This design was run with a modified .lib file in place of the original IHP SG13G2 PDK's. Gate delays, capacitances and power were changed (see the excerpt below), so these are not the results of the original IHP SG13G2. The PDK's .lef, .gds and wire RC files are unchanged.

File: src/rtl/lif_neuron_chain.sv
// Purpose : chain of N leaky integrate-and-fire neurons, neuron i>0 driven by neuron i-1 spikes.
// Latency : a firing stim shows on spikes[0] after its edge; +1 cycle per stage; spike_out N cycles later.
// Backpressure: none; ena=0 freezes potentials, refractory counters and spike_count, spikes forced 0.
//
// Ports:
//   clk, reset          single clock (rising edge), asynchronous active-high reset
//   ena                 1 = network advances one step per cycle, 0 = freeze
//   stim, stim_valid    input current for neuron 0, applied only when stim_valid=1
//   threshold           shared firing threshold; 0 disables firing everywhere
//   weight              shared synaptic weight added to neuron i on a spike of neuron i-1
//   count_clr           synchronous clear of spike_count, dominates an increment
//   spikes              registered 1-cycle spike pulses, bit i = neuron i
//   spike_out           last neuron's spike pulse
//   spike_count         saturating count of spike_out pulses
//   v_out               packed membrane potentials, neuron i at [i*VW +: VW]
module lif_neuron_chain #(
  parameter int N          = 4,
  parameter int VW         = 8,
  parameter int LEAK_SHIFT = 3,
  parameter int REFRACT    = 4,
  parameter int CW         = 16
) (
  input  logic            clk,
  input  logic            reset,
  input  logic            ena,
  input  logic [VW-1:0]   stim,
  input  logic            stim_valid,
  input  logic [VW-1:0]   threshold,
  input  logic [VW-1:0]   weight,
  input  logic            count_clr,
  output logic [N-1:0]    spikes,
  output logic            spike_out,
  output logic [CW-1:0]   spike_count,
  output logic [N*VW-1:0] v_out
);

  // Refractory counter sized for the full 0..255 range of REFRACT.
  localparam int RCW = 8;
  localparam logic [RCW-1:0] RC_INIT = RCW'(REFRACT);

  logic [N-1:0]  spikes_q;
  logic [CW-1:0] cnt_q;

  for (genvar i = 0; i < N; i++) begin : g_neuron
    logic [VW-1:0]  cur;
    logic [VW:0]    vn_full;
    logic [VW-1:0]  vn_sat;
    logic           fire;
    logic [VW-1:0]  v_q;
    logic [RCW-1:0] rc_q;
    logic           spk_q;

    // Neuron 0 takes the external current; later neurons take the weight
    // when their predecessor fired on the previous cycle (registered spike).
    if (i == 0) begin : g_src
      assign cur = stim_valid ? stim : '0;
    end else begin : g_syn
      assign cur = spikes_q[i-1] ? weight : '0;
    end

    // One extra bit holds the sum; v - (v>>LEAK_SHIFT) never underflows,
    // so only the upper bound needs clamping.
    always_comb begin
      vn_full = ({1'b0, v_q} - {1'b0, (v_q >> LEAK_SHIFT)}) + {1'b0, cur};
      vn_sat  = vn_full[VW] ? '1 : vn_full[VW-1:0];
      fire    = (threshold != '0) && (vn_sat >= threshold);
    end

    always_ff @(posedge clk or posedge reset) begin
      if (reset) begin
        v_q   <= '0;
        rc_q  <= '0;
        spk_q <= 1'b0;
      end else if (ena) begin
        if (rc_q != '0) begin
          // Refractory: input is dropped, potential pinned at rest.
          rc_q  <= rc_q - RCW'(1);
          v_q   <= '0;
          spk_q <= 1'b0;
        end else if (fire) begin
          rc_q  <= RC_INIT;
          v_q   <= '0;
          spk_q <= 1'b1;
        end else begin
          v_q   <= vn_sat;
          spk_q <= 1'b0;
        end
      end else begin
        // Frozen: state holds but pulses must not stretch across the stall.
        spk_q <= 1'b0;
      end
    end

    assign spikes_q[i]          = spk_q;
    assign v_out[i*VW +: VW]    = v_q;
  end

  always_ff @(posedge clk or posedge reset) begin
    if (reset) begin
      cnt_q <= '0;
    end else if (count_clr) begin
      cnt_q <= '0;
    end else if (ena && spikes_q[N-1] && (cnt_q != '1)) begin
      cnt_q <= cnt_q + CW'(1);
    end
  end

  assign spikes      = spikes_q;
  assign spike_out   = spikes_q[N-1];
  assign spike_count = cnt_q;

endmodule

File: config.mk
export PLATFORM = ihp-sg13g2
export DESIGN_NAME = lif_neuron_chain
export DESIGN_NICKNAME = d
export VERILOG_FILES = /design/src/rtl/lif_neuron_chain.sv
export SDC_FILE = /design/constraint.sdc
export NUM_CORES = 1
export LEC_CHECK = 0
export BUFFER_PORTS_ARGS = -buffer_cell sg13g2_buf_2
export CELL_PAD_IN_SITES_DETAIL_PLACEMENT = 0
export CELL_PAD_IN_SITES_GLOBAL_PLACEMENT = 1
export CORE_ASPECT_RATIO = 1.4
export CORE_MARGIN = 35
export CORE_UTILIZATION = 50
export DETAILED_ROUTE_END_ITERATION = 10
export LIB_FILES = /design/modified/sg13g2_stdcell_typ_1p20V_25C.lib
export PLACE_DENSITY = 0.86
export SLEW_MARGIN = 0
export SYNTH_ARGS = -nofsm -noshare
export SYNTH_HDL_FRONTEND = slang
export SYNTH_SLANG_ARGS = --single-unit
export TNS_END_PERCENT = 30
File: constraint.sdc
create_clock -name clk -period 5.8 [get_ports clk]
set_input_delay 0.58 -clock clk [delete_from_list [all_inputs] [get_ports clk]]
set_output_delay 0.58 -clock clk [all_outputs]
set_load 0.05 [all_outputs]
File: ihp-sg13g2_excerpts/config.mk
# Some lines of ihp-sg13g2/config.mk
# The design's config.mk overrides what is set with ?=.
export DONT_USE_CELLS += \
sg13g2_lgcp_1 \
sg13g2_sighold \
sg13g2_slgcp_1 \
sg13g2_dfrbp_2
export IO_PLACER_V ?= Metal2
export IO_PLACER_H ?= Metal3
export CORE_MARGIN ?= 17.5
export PLACE_DENSITY ?= 0.65
export MIN_ROUTING_LAYER    ?= Metal2
export MAX_ROUTING_LAYER    ?= Metal5
File: ihp-sg13g2_excerpts/tech.lef
# Some lines of ihp-sg13g2/lef/sg13g2_tech.lef
LAYER Metal2
  TYPE ROUTING ;
  DIRECTION VERTICAL ;
  PITCH 0.48 ;
  WIDTH 0.20 ;
END Metal2
LAYER Metal3
  TYPE ROUTING ;
  DIRECTION HORIZONTAL ;
  PITCH 0.42 ;
  WIDTH 0.20 ;
END Metal3
LAYER Metal4
  TYPE ROUTING ;
  DIRECTION VERTICAL ;
  PITCH 0.48 ;
  WIDTH 0.20 ;
END Metal4
LAYER Metal5
  TYPE ROUTING ;
  DIRECTION HORIZONTAL ;
  PITCH 0.42 ;
  WIDTH 0.20 ;
END Metal5
# Some lines of ihp-sg13g2/lef/sg13g2_stdcell.lef
SITE CoreSite
  CLASS CORE ;
  SIZE 0.48 BY 3.78 ;
END CoreSite
File: ihp-sg13g2_excerpts/setRC.tcl
# Some lines of ihp-sg13g2/setRC.tcl
# Resistance in kohm and capacitance in pF, per um of wire. Final timing uses extracted values instead.
set_layer_rc -layer Metal2 -resistance 2.53519E-03 -capacitance 1.69121E-04
set_layer_rc -layer Metal3 -resistance 1.54329E-03 -capacitance 1.82832E-04
set_layer_rc -layer Metal4 -resistance 6.31424E-04 -capacitance 1.66454E-04
set_layer_rc -layer Metal5 -resistance 6.84051E-04 -capacitance 8.57431E-05
set_wire_rc -signal -resistance 2.07259E-03 -capacitance 1.73072E-04
set_wire_rc -clock -resistance 2.48603E-03 -capacitance 1.44812E-04
File: ihp-sg13g2_excerpts/modified/cells.lib
/* modified .lib: these are not the original PDK's values */
/* Excerpt of the modified library that the flow read. Cells: for some kinds of gate, the type with
   the most instances after synthesis (run 1). It also covers part of the worst setup path after
   layout (run 1). Some of that path's arcs have their delay table, with only the index points near
   the path's slews and loads. Where several tables fit an arc's edges, the slowest sets its delay;
   tables that set no delay on this path are left out. The other tables are samples, cut to their
   first index points. Everything else is left out. */
/* /design/modified/sg13g2_stdcell_typ_1p20V_25C.lib (modified) */
library (sg13g2_stdcell_typ_1p20V_25C) {
  delay_model : table_lookup;
  capacitive_load_unit (1,pf);
  leakage_power_unit : "1pW";
  time_unit : "1ns";
  voltage_unit : "1V";
  input_threshold_pct_fall : 50;
  input_threshold_pct_rise : 50;
  nom_voltage : 1.2;
  output_threshold_pct_fall : 50;
  output_threshold_pct_rise : 50;
  slew_lower_threshold_pct_fall : 20;
  slew_lower_threshold_pct_rise : 20;
  slew_upper_threshold_pct_fall : 80;
  slew_upper_threshold_pct_rise : 80;
  power_lut_template (POWER_7x7ds1) {
    variable_1 : input_transition_time;
    variable_2 : total_output_net_capacitance;
  }
  lu_table_template (TIMING_DELAY_7x7ds1) {
    variable_1 : input_net_transition;
    variable_2 : total_output_net_capacitance;
  }
  power_lut_template (passive_POWER_7x1ds1) {
    variable_1 : input_transition_time;
  }
  cell (sg13g2_a21oi_1) {
    area : 9.072;
    cell_leakage_power : 116.767;
    pin (Y) {
      direction : "output";
      function : "!((A1*A2)+B1)";
      max_capacitance : 0.3;
    }
    pin (A1) {
      direction : "input";
      capacitance : 0.00373726;
      rise_capacitance : 0.00370254;
      fall_capacitance : 0.00377198;
    }
    pin (A2) {
      direction : "input";
      capacitance : 0.00378137;
      rise_capacitance : 0.00383882;
      fall_capacitance : 0.00372392;
    }
    pin (B1) {
      direction : "input";
      capacitance : 0.00356908;
      rise_capacitance : 0.00365651;
      fall_capacitance : 0.00348166;
    }
  }
  cell (sg13g2_a22oi_1) {
    area : 10.8486;
    pin (Y) {
      direction : "output";
      function : "!((A1*A2)+(B1*B2))";
      max_capacitance : 0.3;
      timing () {
        related_pin : "B1";
        timing_sense : negative_unate;
        timing_type : combinational;
        when : "(A1 * !A2)";
        cell_fall (TIMING_DELAY_7x7ds1) {
          index_1 ("0.0186, 0.0966, 0.174, 0.3294, 0.6408");
          index_2 ("0.001, 0.0234, 0.039");
          values ( \
            "0.0510763, 0.17228, 0.255375", \
            "0.0845961, 0.220708, 0.304771", \
            "0.104974, 0.261763, 0.349749", \
            "0.132539, 0.329037, 0.427864", \
            "0.167938, 0.43377, 0.555368" \
          );
        }
      }
    }
    pin (A1) {
      direction : "input";
      capacitance : 0.00384848;
      rise_capacitance : 0.00381991;
      fall_capacitance : 0.00387705;
    }
    pin (A2) {
      direction : "input";
      capacitance : 0.00383866;
      rise_capacitance : 0.00390235;
      fall_capacitance : 0.00377497;
    }
    pin (B1) {
      direction : "input";
      capacitance : 0.00376696;
      rise_capacitance : 0.00393706;
      fall_capacitance : 0.00359687;
    }
    pin (B2) {
      direction : "input";
      capacitance : 0.00373908;
      rise_capacitance : 0.0038177;
      fall_capacitance : 0.00366048;
    }
  }
  cell (sg13g2_and2_1) {
    area : 9.072;
    cell_leakage_power : 243.57;
    pin (X) {
      direction : "output";
      function : "(A*B)";
      max_capacitance : 0.3;
    }
    pin (A) {
      direction : "input";
      capacitance : 0.00261884;
      rise_capacitance : 0.0026207;
      fall_capacitance : 0.00261696;
    }
    pin (B) {
      direction : "input";
      capacitance : 0.0026122;
      rise_capacitance : 0.00266718;
      fall_capacitance : 0.00255722;
    }
  }
  cell (sg13g2_and4_1) {
    area : 14.5152;
    pin (X) {
      direction : "output";
      function : "(A*B*C*D)";
      max_capacitance : 0.3;
      timing () {
        related_pin : "A";
        timing_sense : positive_unate;
        timing_type : combinational;
        cell_rise (TIMING_DELAY_7x7ds1) {
          index_1 ("0.0186, 0.0966");
          index_2 ("0.001, 0.0234");
          values ( \
            "0.127437, 0.220248", \
            "0.161123, 0.254703" \
          );
        }
      }
    }
    pin (A) {
      direction : "input";
      capacitance : 0.00244086;
      rise_capacitance : 0.00242709;
      fall_capacitance : 0.00245463;
    }
    pin (B) {
      direction : "input";
      capacitance : 0.00257066;
      rise_capacitance : 0.00260617;
      fall_capacitance : 0.00253515;
    }
    pin (C) {
      direction : "input";
      capacitance : 0.00256593;
      rise_capacitance : 0.00261102;
      fall_capacitance : 0.00252083;
    }
    pin (D) {
      direction : "input";
      capacitance : 0.00257412;
      rise_capacitance : 0.00262894;
      fall_capacitance : 0.0025193;
    }
  }
  cell (sg13g2_buf_1) {
    area : 7.2576;
    cell_leakage_power : 125.761;
    pin (X) {
      direction : "output";
      function : "A";
      max_capacitance : 0.3;
      timing () {
        related_pin : "A";
        timing_sense : positive_unate;
        timing_type : combinational;
        cell_fall (TIMING_DELAY_7x7ds1) {
          index_1 ("0.174, 0.3294, 0.6408");
          index_2 ("0.0234, 0.039");
          values ( \
            "0.189618, 0.230286", \
            "0.225723, 0.26628", \
            "0.275236, 0.315833" \
          );
        }
      }
    }
    pin (A) {
      direction : "input";
      capacitance : 0.00212759;
      rise_capacitance : 0.00215517;
      fall_capacitance : 0.00210001;
    }
  }
  cell (sg13g2_dfrbpq_1) {
    area : 48.9888;
    cell_leakage_power : 719.828;
    pin (Q) {
      direction : "output";
      function : "IQ";
      max_capacitance : 0.3;
      timing () {
        related_pin : "CLK";
        timing_sense : non_unate;
        timing_type : rising_edge;
        cell_rise (TIMING_DELAY_7x7ds1) {
          index_1 ("0.0186, 0.0966");
          index_2 ("0.001, 0.0234");
          values ( \
            "0.186011, 0.263652", \
            "0.230721, 0.309045" \
          );
        }
      }
    }
    pin (CLK) {
      direction : "input";
      capacitance : 0.00332362;
      rise_capacitance : 0.00356322;
      fall_capacitance : 0.00304408;
      internal_power () {
        rise_power (passive_POWER_7x1ds1) {
          index_1 ("0.0186, 0.0966");
          values ( \
            "0.0111573, 0.0107671" \
          );
        }
      }
    }
    pin (D) {
      direction : "input";
      capacitance : 0.00170354;
      rise_capacitance : 0.00169144;
      fall_capacitance : 0.00171566;
    }
    pin (RESET_B) {
      direction : "input";
      capacitance : 0.00610399;
      rise_capacitance : 0.00611591;
      fall_capacitance : 0.00609406;
    }
    ff (IQ,IQN) {
      clear : "RESET_B'";
      clocked_on : "CLK";
      next_state : "D";
    }
  }
  cell (sg13g2_inv_1) {
    area : 5.4432;
    cell_leakage_power : 68.6735;
    pin (Y) {
      direction : "output";
      function : "!(A)";
      max_capacitance : 0.3;
      timing () {
        related_pin : "A";
        timing_sense : negative_unate;
        timing_type : combinational;
        cell_rise (TIMING_DELAY_7x7ds1) {
          index_1 ("0.0186, 0.0966, 0.174");
          index_2 ("0.001, 0.0234, 0.039");
          values ( \
            "0.0234438, 0.0967825, 0.146076", \
            "0.0454101, 0.145212, 0.19647", \
            "0.0563836, 0.183574, 0.24081" \
          );
        }
      }
    }
    pin (A) {
      direction : "input";
      capacitance : 0.00384238;
      rise_capacitance : 0.00391173;
      fall_capacitance : 0.00377305;
    }
  }
  cell (sg13g2_mux2_1) {
    area : 18.144;
    cell_leakage_power : 480.361;
    pin (X) {
      direction : "output";
      function : "(!S*A0)+(S*A1)";
      max_capacitance : 0.3;
      timing () {
        related_pin : "A0";
        timing_sense : positive_unate;
        timing_type : combinational;
        cell_rise (TIMING_DELAY_7x7ds1) {
          index_1 ("0.0186, 0.0966, 0.174");
          index_2 ("0.001, 0.0234, 0.039");
          values ( \
            "0.0956479, 0.181146, 0.234887", \
            "0.138643, 0.224544, 0.278402", \
            "0.167901, 0.254883, 0.308914" \
          );
        }
      }
    }
    pin (A0) {
      direction : "input";
      capacitance : 0.00266933;
      rise_capacitance : 0.00271009;
      fall_capacitance : 0.00262856;
    }
    pin (A1) {
      direction : "input";
      capacitance : 0.00276923;
      rise_capacitance : 0.00280982;
      fall_capacitance : 0.00272863;
    }
    pin (S) {
      direction : "input";
      capacitance : 0.0048483;
      rise_capacitance : 0.00489273;
      fall_capacitance : 0.00480387;
    }
  }
  cell (sg13g2_nand2_1) {
    area : 7.2576;
    cell_leakage_power : 168.991;
    pin (Y) {
      direction : "output";
      function : "!(A*B)";
      max_capacitance : 0.3;
      timing () {
        related_pin : "B";
        timing_sense : negative_unate;
        timing_type : combinational;
        cell_fall (TIMING_DELAY_7x7ds1) {
          index_1 ("0.0186, 0.0966, 0.174");
          index_2 ("0.001, 0.0234");
          values ( \
            "0.0354115, 0.129457", \
            "0.0602913, 0.166711", \
            "0.0747109, 0.198323" \
          );
        }
      }
      internal_power () {
        related_pin : "B";
        rise_power (POWER_7x7ds1) {
          index_1 ("0.0186, 0.0966");
          index_2 ("0.001, 0.0234, 0.039");
          values ( \
            "0.00268541, 0.00288852, 0.00285454", \
            "0.0024754, 0.00270112, 0.00270827" \
          );
        }
      }
    }
    pin (A) {
      direction : "input";
      capacitance : 0.0032611;
      rise_capacitance : 0.00330823;
      fall_capacitance : 0.00321397;
    }
    pin (B) {
      direction : "input";
      capacitance : 0.00336528;
      rise_capacitance : 0.00349851;
      fall_capacitance : 0.00323203;
    }
  }
  cell (sg13g2_nor2_1) {
    area : 7.2576;
    cell_leakage_power : 107.801;
    pin (Y) {
      direction : "output";
      function : "!(A+B)";
      max_capacitance : 0.3;
      timing () {
        related_pin : "A";
        timing_sense : negative_unate;
        timing_type : combinational;
        cell_rise (TIMING_DELAY_7x7ds1) {
          index_1 ("0.0186, 0.0966, 0.174");
          index_2 ("0.001, 0.0234, 0.039");
          values ( \
            "0.04027, 0.166, 0.252188", \
            "0.0629862, 0.195878, 0.282356", \
            "0.0753293, 0.221948, 0.309529" \
          );
        }
      }
    }
    pin (A) {
      direction : "input";
      capacitance : 0.00319271;
      rise_capacitance : 0.00316279;
      fall_capacitance : 0.00322264;
    }
    pin (B) {
      direction : "input";
      capacitance : 0.00306501;
      rise_capacitance : 0.00314241;
      fall_capacitance : 0.00298761;
    }
  }
  cell (sg13g2_o21ai_1) {
    area : 9.072;
    cell_leakage_power : 238.083;
    pin (Y) {
      direction : "output";
      function : "!((A1+A2)*B1)";
      max_capacitance : 0.3;
      timing () {
        related_pin : "B1";
        timing_sense : negative_unate;
        timing_type : combinational;
        when : "(!A1 * A2)";
        cell_rise (TIMING_DELAY_7x7ds1) {
          index_1 ("0.0966, 0.174");
          index_2 ("0.0234, 0.039");
          values ( \
            "0.134003, 0.18262", \
            "0.16694, 0.219538" \
          );
        }
      }
      internal_power () {
        related_pin : "B1";
        rise_power (POWER_7x7ds1) {
          index_1 ("0.0186, 0.0966");
          index_2 ("0.001, 0.0234");
          values ( \
            "0.00172614, 0.00224959", \
            "0.00156982, 0.00200902" \
          );
        }
      }
    }
    pin (A1) {
      direction : "input";
      capacitance : 0.00374242;
      rise_capacitance : 0.00384524;
      fall_capacitance : 0.0036396;
    }
    pin (A2) {
      direction : "input";
      capacitance : 0.00370807;
      rise_capacitance : 0.00391557;
      fall_capacitance : 0.00350056;
    }
    pin (B1) {
      direction : "input";
      capacitance : 0.00356269;
      rise_capacitance : 0.00366258;
      fall_capacitance : 0.0034628;
    }
  }
  cell (sg13g2_or2_1) {
    area : 9.072;
    cell_leakage_power : 147.066;
    pin (X) {
      direction : "output";
      function : "(A+B)";
      max_capacitance : 0.3;
    }
    pin (A) {
      direction : "input";
      capacitance : 0.00283906;
      rise_capacitance : 0.00282819;
      fall_capacitance : 0.00284992;
    }
    pin (B) {
      direction : "input";
      capacitance : 0.00264169;
      rise_capacitance : 0.0027013;
      fall_capacitance : 0.00258206;
    }
  }
  cell (sg13g2_or3_1) {
    area : 12.7008;
    pin (X) {
      direction : "output";
      function : "(A+B+C)";
      max_capacitance : 0.3;
      timing () {
        related_pin : "C";
        timing_sense : positive_unate;
        timing_type : combinational;
        cell_rise (TIMING_DELAY_7x7ds1) {
          index_1 ("0.3294, 0.6408");
          index_2 ("0.001, 0.0234");
          values ( \
            "0.134208, 0.199462", \
            "0.174595, 0.247215" \
          );
        }
      }
    }
    pin (A) {
      direction : "input";
      capacitance : 0.00298336;
      rise_capacitance : 0.00299553;
      fall_capacitance : 0.00297121;
    }
    pin (B) {
      direction : "input";
      capacitance : 0.00290677;
      rise_capacitance : 0.00294904;
      fall_capacitance : 0.00286451;
    }
    pin (C) {
      direction : "input";
      capacitance : 0.00276354;
      rise_capacitance : 0.0028743;
      fall_capacitance : 0.0026528;
    }
  }
  cell (sg13g2_xnor2_1) {
    area : 14.5152;
    cell_leakage_power : 255.145;
    pin (Y) {
      direction : "output";
      function : "!(A^B)";
      max_capacitance : 0.3;
      timing () {
        related_pin : "A";
        timing_sense : non_unate;
        timing_type : combinational;
        cell_rise (TIMING_DELAY_7x7ds1) {
          index_1 ("0.0966, 0.174, 0.3294");
          index_2 ("0.001, 0.0234, 0.039, 0.0648");
          values ( \
            "0.0786603, 0.20984, 0.296524, 0.439428", \
            "0.0950853, 0.236512, 0.323945, 0.466905", \
            "0.117005, 0.283692, 0.37674, 0.522513" \
          );
        }
      }
    }
    pin (A) {
      direction : "input";
      capacitance : 0.00652128;
      rise_capacitance : 0.00655978;
      fall_capacitance : 0.00648278;
    }
    pin (B) {
      direction : "input";
      capacitance : 0.00590244;
      rise_capacitance : 0.00592715;
      fall_capacitance : 0.00587773;
    }
  }
}
Results with the modified .lib:
Use of the excerpt's cells after synthesis (run 1)
{ "synth_cell_usage": {"columns": ["cell", "count", "area_um2"], "rows": [
  ["nand2_1", 149, 1081.4],
  ["o21ai_1", 140, 1270.1],
  ["nor2_1", 95, 689.5],
  ["dfrbpq_1", 84, 4115.1],
  ["buf_1", 84, 609.6],
  ["a21oi_1", 82, 743.9],
  ["xnor2_1", 69, 1001.5],
  ["inv_1", 55, 299.4],
  ["and2_1", 39, 353.8],
  ["a22oi_1", 36, 390.5],
  ["or2_1", 23, 208.7],
  ["mux2_1", 20, 362.9],
  ["or3_1", 7, 88.9],
  ["and4_1", 6, 87.1],
  ["other types (24)", 346, 3995.3],
  ["all cells", 1235, 15297.7]
]} }

Cell delays on the worst setup path of the routed design (run 1)
With extracted wires. A load is pins plus wire; the timer also models wire resistance, so a delay can differ from the table's value at that load.
{ "layout_path_start": {"path_kind": "flip-flop to flip-flop", "launch_clock_arrival_ns": 0.3425} }
{ "layout_path_arcs": {"columns": ["cell", "pins", "edge_in_out", "input_wire_delay_ns", "in_slew_ns", "fanout", "load_cap_pF", "arc_delay_ns"], "rows": [
  ["dfrbpq_1", "CLK->Q", "rise->rise", 0.0000, 0.0336, 3, 0.0180, 0.2534],
  ["buf_1", "A->X", "rise->rise", 0.0004, 0.0961, 8, 0.0548, 0.2736],
  ["xnor2_1", "A->Y", "rise->rise", 0.0004, 0.2640, 3, 0.0233, 0.2629],
  ["xnor2_1", "A->Y", "rise->rise", 0.0004, 0.2224, 4, 0.0264, 0.2683],
  ["a22oi_1", "B1->Y", "rise->fall", 0.0001, 0.2399, 4, 0.0262, 0.3066],
  ["buf_1", "A->X", "fall->fall", 0.0004, 0.2434, 8, 0.0364, 0.2393],
  ["o21ai_1", "A2->Y", "fall->rise", 0.0001, 0.1385, 2, 0.0079, 0.1385],
  ["nand2_1", "B->Y", "rise->fall", 0.0000, 0.1130, 2, 0.0114, 0.1142],
  ["a221oi_1", "A1->Y", "fall->rise", 0.0001, 0.0835, 5, 0.0232, 0.4299],
  ["or3_1", "C->X", "rise->rise", 0.0003, 0.4508, 1, 0.0031, 0.1564],
  ["and4_1", "A->X", "rise->rise", 0.0000, 0.0356, 1, 0.0045, 0.1494],
  ["a22oi_1", "B1->Y", "rise->fall", 0.0000, 0.0497, 1, 0.0049, 0.0863],
  ["o21ai_1", "B1->Y", "fall->rise", 0.0000, 0.1004, 7, 0.0342, 0.1689],
  ["nand3_1", "A->Y", "rise->fall", 0.0008, 0.3276, 5, 0.0247, 0.3220],
  ["o21ai_1", "A2->Y", "fall->rise", 0.0002, 0.2636, 1, 0.0030, 0.1306]
]} }
{ "layout_path_end": {"arrival_time_ns": 3.6464, "t_required_ns": 5.9747, "path_slack_ns": 2.3284} }

Results with the modified .lib:
==> flow_summary.ini, run 1 <==
[run_status]
status = finished, violations left
violations = fanout limit

[die]
die_area_um2 = 60300
taps = 0
die_x_um = 218
top_level_ports = 82
initial_utilization = 0.509
rows = 54
core-area_um2 = 30100
die_h_um = 277

[timing]
fanout_violations = 1
rsz0062_at_grt = no
maxSlewViolCount = 0
finalCritPeriodShare = 0.599
relSlewSlack = 0.747
finClkSkew_ns = 0.00807
tightestPinTransition_ns = 0.635
max_freq_mhz = 288
setup_tns_ns = 0
setup_viol_count_final = 0
fin_crit_ns = 3.47
final_hold_viol_count = 0
hold_ws_ns = 0.334

[setup_path]
startpoint_type = register
reg2reg_setup_slack_ns = 2.33
r2r-start = g_neuron[0].v_q[4]
r2r-end = g_neuron[0].v_q[5]
crit_type = reg2reg
cp-end-kind = register
r2r.worst_path.cells = 14
cp_max_fo = 8
critical_path_arrival_ns = 3.65
worst-endpoint-required_ns = 5.97

[cts]
ctsHtreeMaxLevel = 4
ctsRootBufferMaster = buf_8
clockBufferDepth = 2
clock_latency_ns = 0.34
cts_inserted_buffers = 17
cts_resized = 0
cts_hold_buf = 0
cts_setup_buffers = 0
clock-sinks = 84
cts_tree = built
clk_pin_slew_ns = 0.03

[power_and_ir_drop]
leakage_uw = 1.02
powerDensity_nw_per_um2 = 184
power_uw = 3020
ir_drop_uv = 3000

[yosys]
ys_top_cells_by_area = dfrbpq_1 (27%), o21ai_1 (8.3%), nand2_1 (7.1%), xnor2_1 (6.5%), a21oi_1 (4.9%)
synth_area_per_cell_um2 = 12.4
synth_nets = 1264
synth_common_cells = nand2_1 (149), o21ai_1 (140), nor2_1 (95)
synthDominantCellAreaShare = 0.269
synth-seq-cells = 84
yosysUniqueCellTypes = 38
synthesis.area_um2 = 15300
synth.most_common_cell = nand2_1
synth_cells = 1235
synth_top_area_cell = dfrbpq_1
synth_flop_cell = dfrbpq_1
synth_seq_area_share = 0.269
synth_warnings = 1

[drt]
drc = 0
wl_per_cell_um = 27.2
wirelength_mm = 35.6
wl_metal2_mm = 19.1
vias = 8898
drt_first_iter_violations = 610
dr.pass1.iters = 5
route.metal4.wl_mm = 1.97
viasPerCell = 6.81
antenna_left = 0
route.metal3.wl_mm = 14.5

[finish]
regArea_um2 = 4120
num-nets-final = 1326
fill_cells = 1804
antenna_cells = 0
multi_input_area_um2 = 9790
areaGrowthSynthToFinish_pct = 7.42
layout.cells.non_filler = 1307
drive_gt1_frac = 0.0933

[place]
place_hpwl_mm = 28.7
gp_congestion = 0.519
port-buffer-count = 81
dp_cells = 1278

[hold_path]
whs_endpoint = g_neuron[2].rc_q[7]
holdCritStartpoint = g_neuron[2].rc_q[7]
hold_depth = 1
hold_path.class = reg2reg

[grt]
first_global_vias = 8164
grt_pass1_wl_mm = 54.3
antenna_found_initial = 0
grt_max_degree = 17
track_usage = 0.0757
grt_remaining_overflow = 0

[job]
cap_violations = 0
[sequential cells by signal (all words and copies together), names as in the netlist]
signal          cells
g_neuron.rc_q      32
g_neuron.spk_q      3
g_neuron.v_q       32
spike_count        16
spike_out           1
[report_power, final]
part           internal (µW)  total (µW)  switching [µW]
Clock                    591         798             207
Combinational            503        1230             725
Sequential               931         994            62.8
Total                   2030        3020             995
[cells by family (layout without fill, tap and decap cells)]
logic type / count (synthesis) / after routing / share of synthesized area
flip-flops: 84 / 84 / 0.269
AO/OA/AOI/OAI: 325 / 325 / 0.217
multiplexers: 21 / 21 / 0.0250
XOR/XNOR: 95 / 95 / 0.0901
AND/OR/NAND/NOR: 538 / 538 / 0.308
buffers and inverters: 172 / 244 / 0.0912
[how the worst max path moves through the flow]
stage                                  start                  end  cells past startpoint
after floorplan           g_neuron[2].v_q[4]  g_neuron[2].rc_q[2]                     15
after global placement             weight[1]  g_neuron[2].rc_q[2]                     13
after detailed placement           weight[1]  g_neuron[2].rc_q[2]                     13
after CTS                 g_neuron[0].v_q[4]   g_neuron[0].v_q[1]                     13
after global routing      g_neuron[0].v_q[4]   g_neuron[0].v_q[6]                     14
final                     g_neuron[0].v_q[4]   g_neuron[0].v_q[5]                     14
[stage by stage]
step,setup slack (ns),area (µm²),util
after floorplan,2.66,15300,-
after global placement,2.24,15500,0.516
after detailed placement,2.14,15500,0.516
after CTS,2.41,16400,0.546
after global routing,2.06,16400,0.546
final,2.33,16400,0.546
[layout by cell type, fill, tap and decap left out, types with 4 or more instances in the layout]
cell type	synthesis	final
mux2_1	20	20
nor3_1	34	34
nand2_1	149	149
o21ai_1	140	140
xnor2_1	69	69
buf_16	1	16
buf_1	84	78
a22oi_1	36	36
nor2_1	95	95
buf_4	12	12
nor2b_1	23	23
or3_1	7	7
dfrbpq_1	84	84
a21oi_1	82	82
nand2b_1	43	43
nand3_1	38	38
or4_1	7	7
nor4_1	24	24
a221oi_1	26	26
and3_1	12	12
buf_2	13	81
or2_1	23	23
inv_1	55	55
nand4_1	29	29
xor2_1	26	26
a21o_1	35	35
and4_1	6	6
a21oi_2	4	4
nand3b_1	5	5
and2_1	39	39
[area by class of cell]
type,instances,area share
Sequential cell,84,0.250
Clock buffer,29,0.0562
Timing Repair Buffer,159,0.0792
Multi-Input combinational cell,979,0.596
Inverter,56,0.0187
[per-layer routing]
layer,GRT usage,part of all wire
Metal2,0.203,0.54
Metal3,0.107,0.41
Metal4,0.00336,0.055
Metal5,0,0
[critical path, cell delays in order (launching register included)]
cell,delay [ns]
dfrbpq_1,0.25
buf_1,0.27
xnor2_1,0.26
xnor2_1,0.27
a22oi_1,0.31
buf_1,0.24
o21ai_1,0.14
nand2_1,0.11
a221oi_1,0.43
or3_1,0.16
and4_1,0.15
a22oi_1,0.09
o21ai_1,0.17
nand3_1,0.32
o21ai_1,0.13
(Power assumes the default switching activity.)
==> inputs of run 2 (changes only) <==
--- a/config.mk
+++ b/config.mk
@@ -10,10 +10,10 @@
 export CELL_PAD_IN_SITES_GLOBAL_PLACEMENT = 1
 export CORE_ASPECT_RATIO = 1.4
 export CORE_MARGIN = 35
-export CORE_UTILIZATION = 50
+export CORE_UTILIZATION = 47
 export DETAILED_ROUTE_END_ITERATION = 10
 export LIB_FILES = /design/modified/sg13g2_stdcell_typ_1p20V_25C.lib
-export PLACE_DENSITY = 0.86
+export PLACE_DENSITY = 0.81
 export SLEW_MARGIN = 0
 export SYNTH_ARGS = -nofsm -noshare
 export SYNTH_HDL_FRONTEND = slang
==> constraint.sdc (replaced) <==
create_clock -name clk -period 3.6 [get_ports clk]
set_input_delay 0.36 -clock clk [delete_from_list [all_inputs] [get_ports clk]]
set_output_delay 0.36 -clock clk [all_outputs]
set_load 0.05 [all_outputs]
Results with the modified .lib:
==> run 2 against run 1 <==
Effect of this change: the run still ends with fanout limit unresolved; clock skew down 0.0019 ns; clock power up 62%; via count down 1.4%; worst setup slack worse by 2.0 ns; flip-flop and latch count unchanged; count of clock-buffer cells in the layout unchanged; wire length up 0.37%; hold slack worse by 0.13 ns; sequential power up 61%; sequential share of layout area down 0.13 points; largest cell class unchanged.
==> flow_summary.ini, run 2 (same netlist as run 1, synthesis figures left out) <==
[cts]
cts_setup_buffers = 0
clock-sinks = 84
clk_pin_slew_ns = 0.04
cts_resized = 0
cts_inserted_buffers = 17
ctsRootBufferMaster = buf_8
ctsHtreeMaxLevel = 4
clock_latency_ns = 0.34
clockBufferDepth = 2
cts_tree = built
cts_hold_buf = 0

[setup_path]
crit_chain = buf_1, nor2b_1, nor2_1, a221oi_1, xnor2_1, a21o_1, a21oi_1, a221oi_1, a21o_1, a221oi_1, o21ai_1, nand3_1, o21ai_1
slowest_stage = dfrbpq_1
cp_max_fo = 7
crit_type = reg2reg
worst-endpoint-required_ns = 3.78
path_common_cell = a221oi_1
slowest_delay_ns = 0.33
critPathTopFamily = compound AO/OA/AOI/OAI gates
critical_path_arrival_ns = 3.40
startpoint_type = register
cp_num_buf_inv = 1
crit_start = g_neuron[0].v_q[4]
r2r-start = g_neuron[0].v_q[4]
cp-end-kind = register

[timing]
fin_crit_ns = 3.23
setup_viol_count_final = 0
fanout_violations = 1
tightestPinTransition_ns = 0.579
relSlewSlack = 0.769
final_hold_viol_count = 0
setup_tns_ns = 0
max_freq_mhz = 310
rsz0062_at_grt = no
setup_ws_ns = 0.372
finalCritPeriodShare = 0.897
finClkSkew_ns = 0.00613
maxSlewViolCount = 0

[run_status]
violations = fanout limit
status = finished, violations left

[finish]
final_cell_mix = nand2_1 (149), o21ai_1 (140), nor2_1 (95)
regArea_um2 = 4120
antenna_cells = 0
fill_cells = 1932
multi_input_area_um2 = 9790
mostFrequentLayoutCell = nand2_1
drive_gt1_frac = 0.0941
layout.cells.non_filler = 1318
num-nets-final = 1337
areaGrowthSynthToFinish_pct = 7.97

[die]
die_h_um = 283
initial_utilization = 0.484
core-area_um2 = 31600
rows = 55
die_x_um = 222
taps = 0
die_area_um2 = 63100
top_level_ports = 82

[drt]
antenna_left = 0
wl_per_cell_um = 27.1
wirelength_mm = 35.7
viasPerCell = 6.66
drt_first_iter_violations = 600
vias = 8774
drc = 0
dr.pass1.iters = 5

[grt]
grt_max_degree = 17
first_global_vias = 8238
track_usage = 0.0744
grt_pass1_wl_mm = 55.2
grt_remaining_overflow = 0
antenna_found_initial = 0

[power_and_ir_drop]
powerDensity_nw_per_um2 = 294
leakage_uw = 1.12
ir_drop_uv = 8630
power_uw = 4850

[hold_path]
holdCritStartpoint = count_clr
hold_path.class = in2reg

[place]
port-buffer-count = 81
gp_congestion = 0.508
place_hpwl_mm = 28.9
dp_slack_ns = 0.273
dp_cells = 1289

[job]
cap_violations = 0
==> run 2: path summary, 6_finish.rpt <==
path | endpoint | slack (ns) | cells past startpoint
worst max-delay path | g_neuron[0].v_q[5] | 0.37 | 13
max in group asynchronous | g_neuron[2].rc_q[5] | 2.21 | 5
worst max register to register | g_neuron[0].v_q[5] | 0.37 | 13
worst min register to register | g_neuron[3].rc_q[4] | 0.33 | 2
min in group asynchronous | g_neuron[3].v_q[1] | 0.57 | 3
worst min-delay path | spike_count[11] | 0.20 | 2
==> run 2: worst reg2reg max path, stage by stage (launching register included) <==
cell and delay [ns]:
dfrbpq_1 0.33, buf_1 0.22, nor2b_1 0.15, nor2_1 0.05
a221oi_1 0.30, xnor2_1 0.25, a21o_1 0.24, a21oi_1 0.11
a221oi_1 0.24, a21o_1 0.29, a221oi_1 0.14, o21ai_1 0.30
nand3_1 0.32, o21ai_1 0.13
==> run 2: final cells by class <==
cell class              instances  share of cell area
clock buffers                  29              0.0559
inverters                      56              0.0186
multi-input cells             979               0.593
flip-flops and latches         84               0.249
repair buffers                170              0.0838
==> run 2: routing by layer <==
metal,vias to the layer above,routed length [µm],track usage
Metal3,281,14500,0.106
Metal2,4017,19400,0.198
Metal4,2,1790,0.00258
Metal5,-,7,0
Metal1,4474,-,-
==> run 2: power by group <==
part / internal [µW] / switching (µW)
Clock: 952 / 339
Sequential: 1500 / 100
Combinational: 814 / 1150
==> run 2: through the flow <==
stage	util	area, µm²	hold WS (ns)
after CTS	0.522	16500	0.174
after global routing	0.522	16500	0.173
after detailed placement	0.493	15600	0.324
after floorplan	-	15300	0.303
after global placement	0.493	15600	0.318
final	0.522	16500	0.200
==> inputs of run 3 (changes only) <==
--- a/config.mk
+++ b/config.mk
@@ -8,7 +8,6 @@
 export BUFFER_PORTS_ARGS = -buffer_cell sg13g2_buf_2
 export CELL_PAD_IN_SITES_DETAIL_PLACEMENT = 0
 export CELL_PAD_IN_SITES_GLOBAL_PLACEMENT = 1
-export CORE_ASPECT_RATIO = 1.4
 export CORE_MARGIN = 35
 export CORE_UTILIZATION = 47
 export DETAILED_ROUTE_END_ITERATION = 10
Results with the modified .lib:
==> run 3 against run 2 <==
Effect of this change: the flow still finishes with violations (fanout limit); register-to-register slack got worse by 0.07 ns; non-clock buffer count unchanged; first-iteration DRC count decreased by 13%; maximum frequency decreased by 2.1%; combinational power about the same; clock power barely moved; via count shrank 1.2%; sequential power barely moved; clock skew grew 0.014 ns; critical endpoint is now g_neuron[3].v_q[0]; highest routed layer unchanged.
==> flow_summary.ini, run 3 (same netlist as run 1, synthesis figures left out) <==
[finish]
final_cell_mix = nand2_1 (149), o21ai_1 (140), nor2_1 (95)
drive_gt1_frac = 0.0941
mostFrequentLayoutCell = nand2_1
areaGrowthSynthToFinish_pct = 7.97
num-nets-final = 1337
fill_cells = 1888
antenna_cells = 0

[timing]
tightestPinTransition_ns = 0.501
finClkSkew_ns = 0.0197
setup_viol_count_final = 0
relSlewSlack = 0.800
max_freq_mhz = 303
fanout_violations = 1
finalCritPeriodShare = 0.916
fin_crit_ns = 3.30
setup_tns_ns = 0
rsz0062_at_grt = no
final_hold_viol_count = 0
maxSlewViolCount = 0

[drt]
wirelength_mm = 35.9
wl_per_cell_um = 27.2
dr.pass1.iters = 5
viasPerCell = 6.58
drt_first_iter_violations = 525
vias = 8670
route.metal4.wl_um = 973
drc = 0
wl_metal2_mm = 18.2
antenna_left = 0
routed.top_layer = Metal5
route.metal3.wl_mm = 16.7

[cts]
clock_latency_ns = 0.35
cts_setup_buffers = 0
clk_pin_slew_ns = 0.04
ctsHtreeMaxLevel = 4
clock-sinks = 84
ctsRootBufferMaster = buf_8
clockBufferDepth = 2
cts_resized = 0
cts_tree = built
cts_hold_buf = 0
cts_inserted_buffers = 17

[setup_path]
critical_path_arrival_ns = 3.48
cp_max_fo = 8
reg2reg_setup_slack_ns = 0.30
crit_type = reg2reg
critPathTopFamily = compound AO/OA/AOI/OAI gates
worst-endpoint-required_ns = 3.78
slowest_delay_ns = 0.33
cp-end-kind = register
startpoint_type = register
cp_num_buf_inv = 2
slowest_stage = dfrbpq_1
crit_chain = xnor2_1, xnor2_1, or2_1, a21oi_1, a21oi_2, a21oi_1, buf_1, o21ai_1, and2_1, nor4_1, nand4_1, a21o_1, buf_1, a21oi_1
path_common_cell = a21oi_1

[hold_path]
hold_path.class = in2reg

[grt]
grt_pass1_wl_mm = 55.5
grt_remaining_overflow = 0
first_global_vias = 8466
grt_max_degree = 17
track_usage = 0.0749
antenna_found_initial = 0

[place]
port-buffer-count = 81
gp_congestion = 0.534
place_hpwl_mm = 28.9

[job]
cap_violations = 0

[power_and_ir_drop]
power_uw = 4820
powerDensity_nw_per_um2 = 292
ir_drop_uv = 4910
leakage_uw = 1.10

[die]
top_level_ports = 82
core-area_um2 = 31300
die_h_um = 250
initial_utilization = 0.489
die_area_um2 = 62700
taps = 0
die_x_um = 250
rows = 46

[run_status]
violations = fanout limit
status = finished, violations left
==> run 3: cell counts in the layout (fill, tap and decap cells not counted) <==
No cell type changed its count.
==> run 3: power breakdown <==
group | switching [µW] | internal (µW) | total (µW)
Clock | 339 | 953 | 1290
Sequential | 98.2 | 1500 | 1600
Combinational | 1110 | 815 | 1930
Total | 1550 | 3270 | 4820
==> run 3: final timing paths <==
| kind | cells past startpoint | end | startpoint |
|---|---|---|---|
| worst max-delay path | 14 | g_neuron[3].v_q[0] | g_neuron[3].v_q[4] |
| worst min-delay path | 2 | spike_count[12] | count_clr |
| worst max register to register | 14 | g_neuron[3].v_q[0] | g_neuron[3].v_q[4] |
| worst min register to register | 1 | g_neuron[2].rc_q[7] | g_neuron[2].rc_q[7] |
| max in group asynchronous | 6 | g_neuron[3].rc_q[1] | reset |
| min in group asynchronous | 2 | g_neuron[1].rc_q[3] | reset |
==> run 3: layout make-up <==
type                            instances  area (µm²)  share of cell area
Multi-Input combinational cell        979        9790               0.593
Clock buffer                           29         924              0.0559
Inverter                               56         307              0.0186
Timing Repair Buffer                  170        1380              0.0838
Sequential cell                        84        4120               0.249
==> run 3: metal layers <==
layer,global-route usage,vias up
Metal1,-,4472
Metal2,0.178,4009
Metal3,0.126,187
Metal4,0,2
Metal5,0,-
==> run 3: metrics by stage <==
stage / hold WS [ns] / utilization / cells / cell area [µm²] / setup slack [ns]
4_1_cts: 0.130 / 0.528 / 1318 / 16500 / 0.329
5_1_grt: 0.0955 / 0.528 / 1318 / 16500 / 0.00847
3_5_place_dp: 0.322 / 0.498 / 1289 / 15600 / 0.252
2_1_floorplan: 0.303 / - / 1235 / 15300 / 0.455
6_report: 0.160 / 0.528 / 1318 / 16500 / 0.303
3_3_place_gp: 0.318 / 0.498 / 1289 / 15600 / 0.285
==> run 3: worst register-to-register path, stage by stage, from the launching register on <==
cell and delay [ns]:
dfrbpq_1 0.33, xnor2_1 0.20, xnor2_1 0.25, or2_1 0.17
a21oi_1 0.19, a21oi_2 0.13, a21oi_1 0.25, buf_1 0.27
o21ai_1 0.10, and2_1 0.19, nor4_1 0.20, nand4_1 0.24
a21o_1 0.28, buf_1 0.19, a21oi_1 0.14
